[src/rtl/fetch_stage.sv]
// Instruction-fetch stage: owns the PC, addresses instruction memory and
// registers the fetched word into the IF/ID register with a saturating fetch counter.
module fetch_stage #(
    parameter int                    ADDR_WIDTH = 8,
    parameter logic [ADDR_WIDTH-1:0] RESET_PC   = '0
) (
    input  logic                  clk,
    input  logic                  reset,
    input  logic                  stall_if,
    input  logic                  flush_if,
    input  logic                  branch_taken,
    input  logic [ADDR_WIDTH-1:0] branch_target,
    output logic [ADDR_WIDTH-1:0] imem_address,
    input  logic [31:0]           imem_instruction,
    output logic [31:0]           ifid_instruction,
    output logic [ADDR_WIDTH-1:0] ifid_pc,
    output logic [ADDR_WIDTH-1:0] ifid_pc_plus4,
    output logic                  ifid_valid,
    output logic [15:0]           fetch_count
);

    localparam logic [ADDR_WIDTH-1:0] PC_STEP   = ADDR_WIDTH'(4);
    localparam logic [ADDR_WIDTH-1:0] ALIGN_MSK = ~ADDR_WIDTH'(3);

    logic [ADDR_WIDTH-1:0] pc;
    logic [ADDR_WIDTH-1:0] pc_plus4;
    logic [ADDR_WIDTH-1:0] branch_pc;
    logic                  capture;

    assign imem_address = pc;
    assign pc_plus4     = pc + PC_STEP;
    // Redirect targets are word aligned; the low two target bits are discarded.
    assign branch_pc    = branch_target & ALIGN_MSK;
    assign capture      = !branch_taken && !flush_if && !stall_if;

    always_ff @(posedge clk) begin
        if (reset) begin
            pc <= RESET_PC;
        end else if (branch_taken) begin
            pc <= branch_pc;
        end else if (!stall_if) begin
            pc <= pc_plus4;
        end
    end

    always_ff @(posedge clk) begin
        if (reset) begin
            ifid_instruction <= '0;
            ifid_pc          <= '0;
            ifid_pc_plus4    <= '0;
            ifid_valid       <= 1'b0;
        end else if (branch_taken || flush_if) begin
            ifid_instruction <= '0;
            ifid_valid       <= 1'b0;
        end else if (!stall_if) begin
            ifid_instruction <= imem_instruction;
            ifid_pc          <= pc;
            ifid_pc_plus4    <= pc_plus4;
            ifid_valid       <= 1'b1;
        end
    end

    always_ff @(posedge clk) begin
        if (reset) begin
            fetch_count <= '0;
        end else if (capture && (fetch_count != '1)) begin
            fetch_count <= fetch_count + 16'd1;
        end
    end

endmodule

[config.mk]
export PLATFORM = asap7
export DESIGN_NAME = fetch_stage
export DESIGN_NICKNAME = d
export VERILOG_FILES = /design/src/rtl/fetch_stage.sv
export SDC_FILE = /design/constraint.sdc
export NUM_CORES = 1
export LEC_CHECK = 0
export BUFFER_PORTS_ARGS = -buffer_cell BUFx4_ASAP7_75t_R
export CAP_MARGIN = 20
export CORE_MARGIN = 3
export CORE_UTILIZATION = 55
export CORNER = BC
export CTS_CLUSTER_SIZE = 30
export DETAILED_ROUTE_END_ITERATION = 7
export PLACE_DENSITY = 0.95
export SLEW_MARGIN = 25
export SYNTH_ARGS = -nofsm -noshare
export SYNTH_HDL_FRONTEND = slang
export SYNTH_SLANG_ARGS = --single-unit
[constraint.sdc]
# times in ps, capacitances in fF
create_clock -name clk -period 395 [get_ports clk]
set_input_delay 59.25 -clock clk [delete_from_list [all_inputs] [get_ports clk]]
set_output_delay 59.25 -clock clk [all_outputs]
set_load 1 [all_outputs]
==> results.toml, run 1 <==
[sta]
clock.fmax_ghz = 4.017
rsz0062_at_grt = "false"
finalCritPeriodShare_pct = 63.02
tightest_slew_ps = 134.9
hold_viol = 0
finClkSkew_ps = 4.158
relSlewSlack_pct = 57.85
tns_ps = 0
setup_viol = 0
min_period_ps = 248.9
maxSlewViolCount = 0

[finish]
seqCellArea_um2 = 19.54
multi_input_area_um2 = 18.88
area_delta_synth_final_pct = 31.28
insertedDiodeCount = 0
fillerInstances = 358
finalNetCount = 495
final_cell_area_um2 = 57.15
drive_above_1_share_pct = 51.43

[worst_hold_path]
hp-start = "reset"
holdPathStages = 2
worst_hold_path.endpoint = "fetch_count[15]"
hold_class = "input pin to register"

[clock_tree]
ctsResizeCount = 0
holdBufCountCts = 0
cts_tree = "done"
cts_buffers = 9
cts_buffer_depth = 2
clk_latency_ps = 47
htree_levels = 3
clk_root_buffer_cell = "BUFx2"
clkSlewWorstSetupHoldPaths_ps = 26
cts_setup_buffers = 0
cts.sinks = 67

[power_and_ir_drop]
leakagePower_nw = 39.80
p_per_area_nw_per_um2 = 9935
peakVddDrop_mv = 3.147

[detailed_routing]
ant_nets = 0
via_per_inst = 6.154
firstDrtPassIters = 4
detail_route.wl_per_cell_um = 2.170
drt_iter0_markers = 86
wl_um = 1126
num_vias = 3194
drc_errors = 0

[critical_path]
crit_arrival_ps = 286
timing.rr.start = "imem_address[2]"
endpoint_kind = "register"
cp_max_fo = 41
rr_worst_depth = 5
rrSetupSlack_ps = 195
startpoint = "stall_if"
worstSetupPathType = "input pin to register"
start_kind = "input pin"
cp.required_ps = 432
reg2reg_to = "imem_address[7]"

[global_route]
grt_max_degree = 42
grt_pass1_wl_um = 1673
overflow = 0
grt_usage_pct = 5.956
grt_pass1_vias = 3095

[synth]
avgSynthCellArea_um2 = 0.1251
seq_area_frac_synth_pct = 44.88
synthCells = 348
syn_area_um2 = 43.54
ys_seq_elements = 67
ys_types = 25
yosysWarnings = 1

[floorplan]
ios = 118
initial_utilization_pct = 56.90
die_y_um = 14.90
core_area_um2 = 76.52
rows = 32
die_area_um2 = 221.9
die_w_um = 14.90

[place]
place_congestion = 0.5235
dp_hpwl_um = 886
port_buffers = 109
placed_area_um2 = 54.95

[outcome]
outcome = "completed"

[flow_run]
max-cap-violations = 0
worst max-delay path: stages:
cell,delay (ps)
BUFx4,34
OR3x1,66
OR3x2,48
OR4x1,38
OAI21x1,12
AND3x2,21
per-layer routing:
layer | GRT usage [%] | wire [um] | part of all wire [%]
M7 | 0 | 0 | 0
M5 | 4.206 | 128 | 11
M6 | 0 | 0 | 0
M2 | 10.01 | 342 | 30
M3 | 11.01 | 502 | 45
M4 | 4.315 | 152 | 13
worst max-delay path by stage:
stage / cells past startpoint / slack [ps] / endpoint
final: 6 / 146 / fetch_count[9]
after global routing: 6 / 144 / fetch_count[13]
after CTS: 6 / 149 / fetch_count[9]
after detailed placement: 6 / 95 / fetch_count[9]
after global placement: 6 / 98 / fetch_count[9]
after floorplan: 7 / 174 / fetch_count[13]
metrics by stage:
stage          setup slack [ps]  power (W)  hold WS (ps)  instances  utilization, %
6_report                  146.1  0.0005678         24.71        519           74.70
5_1_grt                   144.1  0.0005808         21.93        519           74.70
4_1_cts                   149.1  0.0005694         23.86        519           74.70
3_5_place_dp              95.02  0.0003474         39.31        503           71.82
3_3_place_gp              97.64  0.0003465         38.43        503           71.82
2_1_floorplan             173.8  0.0003193         37.14        353               -
Yosys cell counts:
| cell | instances | area, um2 |
|---|---|---|
| OR3x2 | 1 | 0.1021 |
| AND2x2 | 12 | 1.050 |
| AND3x2 | 2 | 0.2041 |
| TIELOx1 | 1 | 0.04374 |
| NOR2x1 | 3 | 0.2624 |
| INVx1 | 71 | 3.106 |
| AND2x4 | 2 | 0.2916 |
| BUFx2 | 23 | 1.677 |
| XNOR2x1 | 2 | 0.3499 |
| AO21x1 | 12 | 1.050 |
| AOI21x1 | 2 | 0.2333 |
| OA211x2 | 41 | 4.782 |
| OR2x2 | 36 | 3.149 |
| AOI211x1 | 1 | 0.1750 |
| OR3x1 | 12 | 1.050 |
| OR4x1 | 5 | 0.5103 |
| NAND2x1 | 17 | 1.487 |
| XNOR2x2 | 8 | 1.283 |
| OA21x2 | 5 | 0.5103 |
| DFFHQNx1 | 67 | 19.54 |
| AND3x1 | 13 | 1.137 |
| OR5x1 | 1 | 0.1166 |
| BUFx6f | 2 | 0.2916 |
| OAI21x1 | 7 | 0.8165 |
| NOR3x1 | 2 | 0.3208 |
cell families after synthesis:
family / after synthesis / share of synthesized area (%)
and+or+nand+nor: 106 / 22.24
DFF: 67 / 44.88
other: 1 / 0.1005
xor gates and xnor gates: 10 / 3.751
AOI/OAI and AO/OA: 68 / 17.38
buffers and inverters: 96 / 11.65
placed cells by master, fill, tap and decap left out, types with 9 or more instances in the layout:
master / n
DFFHQNx1: 67
AND2x2: 12
AND3x1: 13
AO21x1: 12
BUFx2: 9
OR3x1: 12
NAND2x1: 17
INVx1: 71
OR2x2: 36
BUFx4: 109
OA211x2: 41
where the power goes:
group           total, W  leakage [nW]  internal, W  switching, W
clock           0.000230          1.87     0.000131     0.0000996
sequential      0.000267          11.0     0.000262    0.00000443
combinational  0.0000705          26.9    0.0000432     0.0000274
area by class of cell:
class | count | share of cell area [%]
sequential | 67 | 34.18
inverter | 71 | 5.434
tap | 64 | 3.265
multi-input combinational | 184 | 33.04
timing repair buffer | 111 | 19.77
tie | 6 | 0.4592
clock inverter | 2 | 0.3571
clock buffer | 14 | 3.495
state kept, by name (all words and copies together) (netlist names):
register / count
ifid_pc: 6
ifid_pc_plus4: 6
ifid_instruction: 32
imem_address: 6
ifid_valid: 1
fetch_count: 16
No activity file was read; power rests on OpenSTA's default activity.
==> run 2, diff against run 1 <==
CORE_UTILIZATION = 51   (was 55)
PLACE_DENSITY = 0.9   (was 0.95)
clock period = 230 ps   (was 395 ps; I/O delays follow)
==> results.toml, run 2 (synthesis results as in run 1) <==
[floorplan]
rows = 33
die_w_um = 15.24
ios = 118
die_area_um2 = 232.2
die_y_um = 15.24
core_area_um2 = 81.79
initial_utilization_pct = 53.23

[finish]
layout_common_cells = "BUFx4, INVx1, DFFHQNx1, OA211x2, OR2x2"
postLayoutCoreUtil_pct = 69.96
fillerInstances = 400
insertedDiodeCount = 0
top_register = "ifid_instruction"
area_delta_synth_final_pct = 31.45
finalNetCount = 501
largest_reg_flops = 32
drive_above_1_share_pct = 52.06
top_regs = "ifid_instruction x32, fetch_count x16"
final_common_cell = "BUFx4"

[sta]
maxSlewViolCount = 0
setup_viol = 0
setup_ws_ps = 27.08
rsz0062_at_grt = "false"
min_period_ps = 202.9
tightest_slew_ps = 81.00
finClkSkew_ps = 3.525
relSlewSlack_pct = 74.69
hold_viol = 0
finalCritPeriodShare_pct = 88.23
clock.fmax_ghz = 4.928
tns_ps = 0

[critical_path]
cp_max_fo = 10
start_kind = "register"
worstSetupPathType = "register to register"
crit_buf_inv = 0
crit_arrival_ps = 241
crit_family = "simple AND/OR/NAND/NOR gates"
cp.required_ps = 268
slowest_delay_ps = 49
crit_chain = "OR5x1 -> NOR3x1 -> NOR2x1 -> XNOR2x2 -> AND2x2"
slowest_stage = "DFFHQNx1"
endpoint_kind = "register"

[power_and_ir_drop]
total_power_w = 0.0009034
p_per_area_nw_per_um2 = 15790
leakagePower_nw = 39.75
peakVddDrop_mv = 4.338

[clock_tree]
clkSlewWorstSetupHoldPaths_ps = 26
cts.sinks = 67
cts_tree = "done"
cts_buffer_depth = 2
htree_levels = 3
clk_root_buffer_cell = "BUFx2"
cts_buffers = 9
cts_setup_buffers = 0
clk_latency_ps = 46

[place]
dp_hpwl_um = 908.7
port_buffers = 109
place_congestion = 0.5232
pre_cts_ws_ps = 17.69

[outcome]
outcome = "completed"

[flow_run]
max-cap-violations = 0

[detailed_routing]
firstDrtPassIters = 3
drc_errors = 0
via_per_inst = 6.262
ant_nets = 0
drt_iter0_markers = 100
num_vias = 3300
wl_um = 1137
detail_route.wl_per_cell_um = 2.157

[global_route]
use_m4_pct = 3.423
grt_pass1_vias = 3185
grt_max_degree = 40
use_m2_pct = 10.14
overflow = 0
grt_pass1_wl_um = 1688
grt_busiest_layer = "M3"
use_m3_pct = 11.09
grt_usage_pct = 5.840

[worst_hold_path]
hold_class = "input pin to register"
==> run 2: worst register-to-register path, stage delays in order (launching register included) <==
cell	delay, ps
DFFHQNx1	49
OR5x1	48
NOR3x1	34
NOR2x1	26
XNOR2x2	25
AND2x2	14
==> run 2: area by class of cell <==
class	instances	area (um2)	area share [%]
tap	66	1.925	3.363
clock buffer	12	1.356	2.369
sequential	67	19.54	34.14
inverter	71	3.106	5.427
timing repair buffer	117	11.81	20.64
multi-input combinational	184	18.88	32.99
clock inverter	4	0.3499	0.6115
tie	6	0.2624	0.4586
==> run 2: final timing paths <==
check                        from               to  slack (ps)  depth (start not counted)
hold reg to reg   fetch_count[15]  fetch_count[15]          40                          1
hold / removal              reset  fetch_count[15]          12                          3
setup / recovery   fetch_count[9]   fetch_count[6]          27                          5
setup reg to reg   fetch_count[9]   fetch_count[6]          27                          5
==> run 2: per-stage QoR <==
stage	area, um2	hold slack (ps)	cells
final	57.23	11.85	527
after global routing	57.23	9.053	527
after CTS	57.23	10.42	527
after detailed placement	55.45	39.14	510
after global placement	55.45	38.50	510
after floorplan	43.75	37.14	353
==> run 2: where the power goes <==
group	internal, W	total, W	switching [W]
Clock	0.000152	0.000322	0.000170
Combinational	0.0000760	0.000124	0.0000483
Sequential	0.000451	0.000457	0.00000653
Total	0.000679	0.000903	0.000225
==> run 2: what timing repair did <==
item	CTS	global route
hold buffers	1	0
endpoints found under the hold margin	2	0
resized for setup	0	0
==> run 2: per-layer routing <==
metal / vias up / wire, um / share of wire, %
M1: 1310 / - / -
M2: 1686 / 354 / 31
M3: 214 / 507 / 45
M4: 90 / 134 / 12
M5: 0 / 141 / 12
M6: 0 / 0 / 0
M7: - / 0 / 0
==> run 3, diff against run 2 <==
CELL_PAD_IN_SITES_DETAIL_PLACEMENT = 2   (was not set)
CELL_PAD_IN_SITES_GLOBAL_PLACEMENT = 2   (was not set)
CORE_UTILIZATION = 31   (was 51)
==> results.toml, run 3 (synthesis results as in run 1) <==
[detailed_routing]
via_per_inst = 5.984
ant_nets = 0
detail_route.wl_per_cell_um = 2.485
route.m3.wl_um = 574
num_vias = 3267
m4_length_um = 215
wl_m2_um = 484
wl_um = 1357
drc_errors = 0
drt_iter0_markers = 60
firstDrtPassIters = 3

[finish]
top_regs = "ifid_instruction x32, fetch_count x16"
largest_reg_flops = 32
top_register = "ifid_instruction"
insertedDiodeCount = 0
postLayoutCoreUtil_pct = 42.26
final_common_cell = "BUFx4"
layout_common_cells = "BUFx4, INVx1, DFFHQNx1, OA211x2, OR2x2"
fillerInstances = 881
area_delta_synth_final_pct = 33.29
drive_above_1_share_pct = 51.96
finalNetCount = 501

[sta]
tightest_slew_ps = 73.59
relSlewSlack_pct = 77.00
clock.fmax_ghz = 4.961
rsz0062_at_grt = "false"
finClkSkew_ps = 2.889
setup_viol = 0
min_period_ps = 201.6
tns_ps = 0
maxSlewViolCount = 0
hold_viol = 0
whs_ps = 12.81
finalCritPeriodShare_pct = 87.64

[floorplan]
die_w_um = 17.85
die_y_um = 17.85
rows = 43
die_area_um2 = 318.6
initial_utilization_pct = 31.71
core_area_um2 = 137.3
ios = 118

[flow_run]
max-cap-violations = 0

[place]
port_buffers = 109
dp_hpwl_um = 1082
place_congestion = 0.5166

[clock_tree]
cts_tree = "done"
cts.sinks = 67
cts_buffer_depth = 2
cts_buffers = 9
htree_levels = 3
clk_latency_ps = 47
clkSlewWorstSetupHoldPaths_ps = 16
cts_setup_buffers = 0
clk_root_buffer_cell = "BUFx4"

[critical_path]
rrSetupSlack_ps = 28
worstSetupPathType = "register to register"
timing.rr.start = "fetch_count[9]"
rr_worst_depth = 5
reg2reg_to = "fetch_count[6]"
cp.required_ps = 268
crit_arrival_ps = 240
start_kind = "register"
cp_max_fo = 10
endpoint_kind = "register"

[worst_hold_path]
worst_hold_path.endpoint = "imem_address[2]"
hp-start = "branch_target[2]"
hold_class = "input pin to register"
holdPathStages = 2

[global_route]
grt_max_degree = 40
overflow = 0
grt_usage_pct = 5.142
grt_pass1_wl_um = 2025
grt_pass1_vias = 3372

[power_and_ir_drop]
peakVddDrop_mv = 6.495
p_per_area_nw_per_um2 = 16300
leakagePower_nw = 40.00

[outcome]
outcome = "completed"
run 3: changes by cell type in the layout (fill, tap and decap cells not counted), sizes merged:
cell	change
BUF	+3
INV	-4
run 3: how the worst max path moves through the flow:
stage,start,end,slack (ps),cells past startpoint
2_1_floorplan,imem_address[2],imem_address[7],31,6
3_3_place_gp,branch_taken,fetch_count[4],29,7
3_5_place_dp,fetch_count[9],fetch_count[6],27,5
4_1_cts,fetch_count[9],fetch_count[6],28,5
5_1_grt,fetch_count[9],fetch_count[6],22,5
6_report,fetch_count[9],fetch_count[6],28,5
run 3: layout make-up:
cell class                 count  area, um2  area share [%]
tap                           86      2.508           4.322
clock buffer                  15      1.925           3.317
inverter                      71      3.106           5.352
timing repair buffer         117      11.81           20.35
sequential                    67      19.54           33.67
tie                            6     0.2624          0.4523
multi-input combinational    184      18.88           32.54
run 3: stage by stage:
step / setup WS (ps) / std cells / instance area (um2) / power (W)
2_1_floorplan: 31.38 / 353 / 43.75 / 0.0005483
3_3_place_gp: 28.79 / 530 / 56.03 / 0.0005990
3_5_place_dp: 27.09 / 530 / 56.03 / 0.0006015
4_1_cts: 28.41 / 546 / 58.03 / 0.0009552
5_1_grt: 22.00 / 546 / 58.03 / 0.0009711
6_report: 28.42 / 546 / 58.03 / 0.0009461
run 3: timing repair:
action,CTS,global route
endpoints found under the hold margin,2,0
hold buffers,1,0
gates resized for setup,0,0
run 3: layer usage:
metal  up-vias  share of wire [%]  track usage (%)
M1        1308                  -                -
M2        1738                 36            9.421
M3         161                 42            9.348
M4          58                 16            4.848
M5           2                6.1            1.857
M6           0                  0                0
M7           -                  0                0
run 3: critical path: stages, from the launching register on:
cell      delay [ps]
DFFHQNx1          47
OR5x1             47
NOR3x1            34
NOR2x1            25
XNOR2x2           25
AND2x2            14
run 3: where the power goes:
| group | internal (W) | leakage, nW | switching [W] | total, W |
|---|---|---|---|---|
| Clock | 0.000207 | 1.59 | 0.000154 | 0.000361 |
| Sequential | 0.000453 | 11.0 | 0.00000675 | 0.000460 |
| Combinational | 0.0000760 | 27.4 | 0.0000495 | 0.000126 |
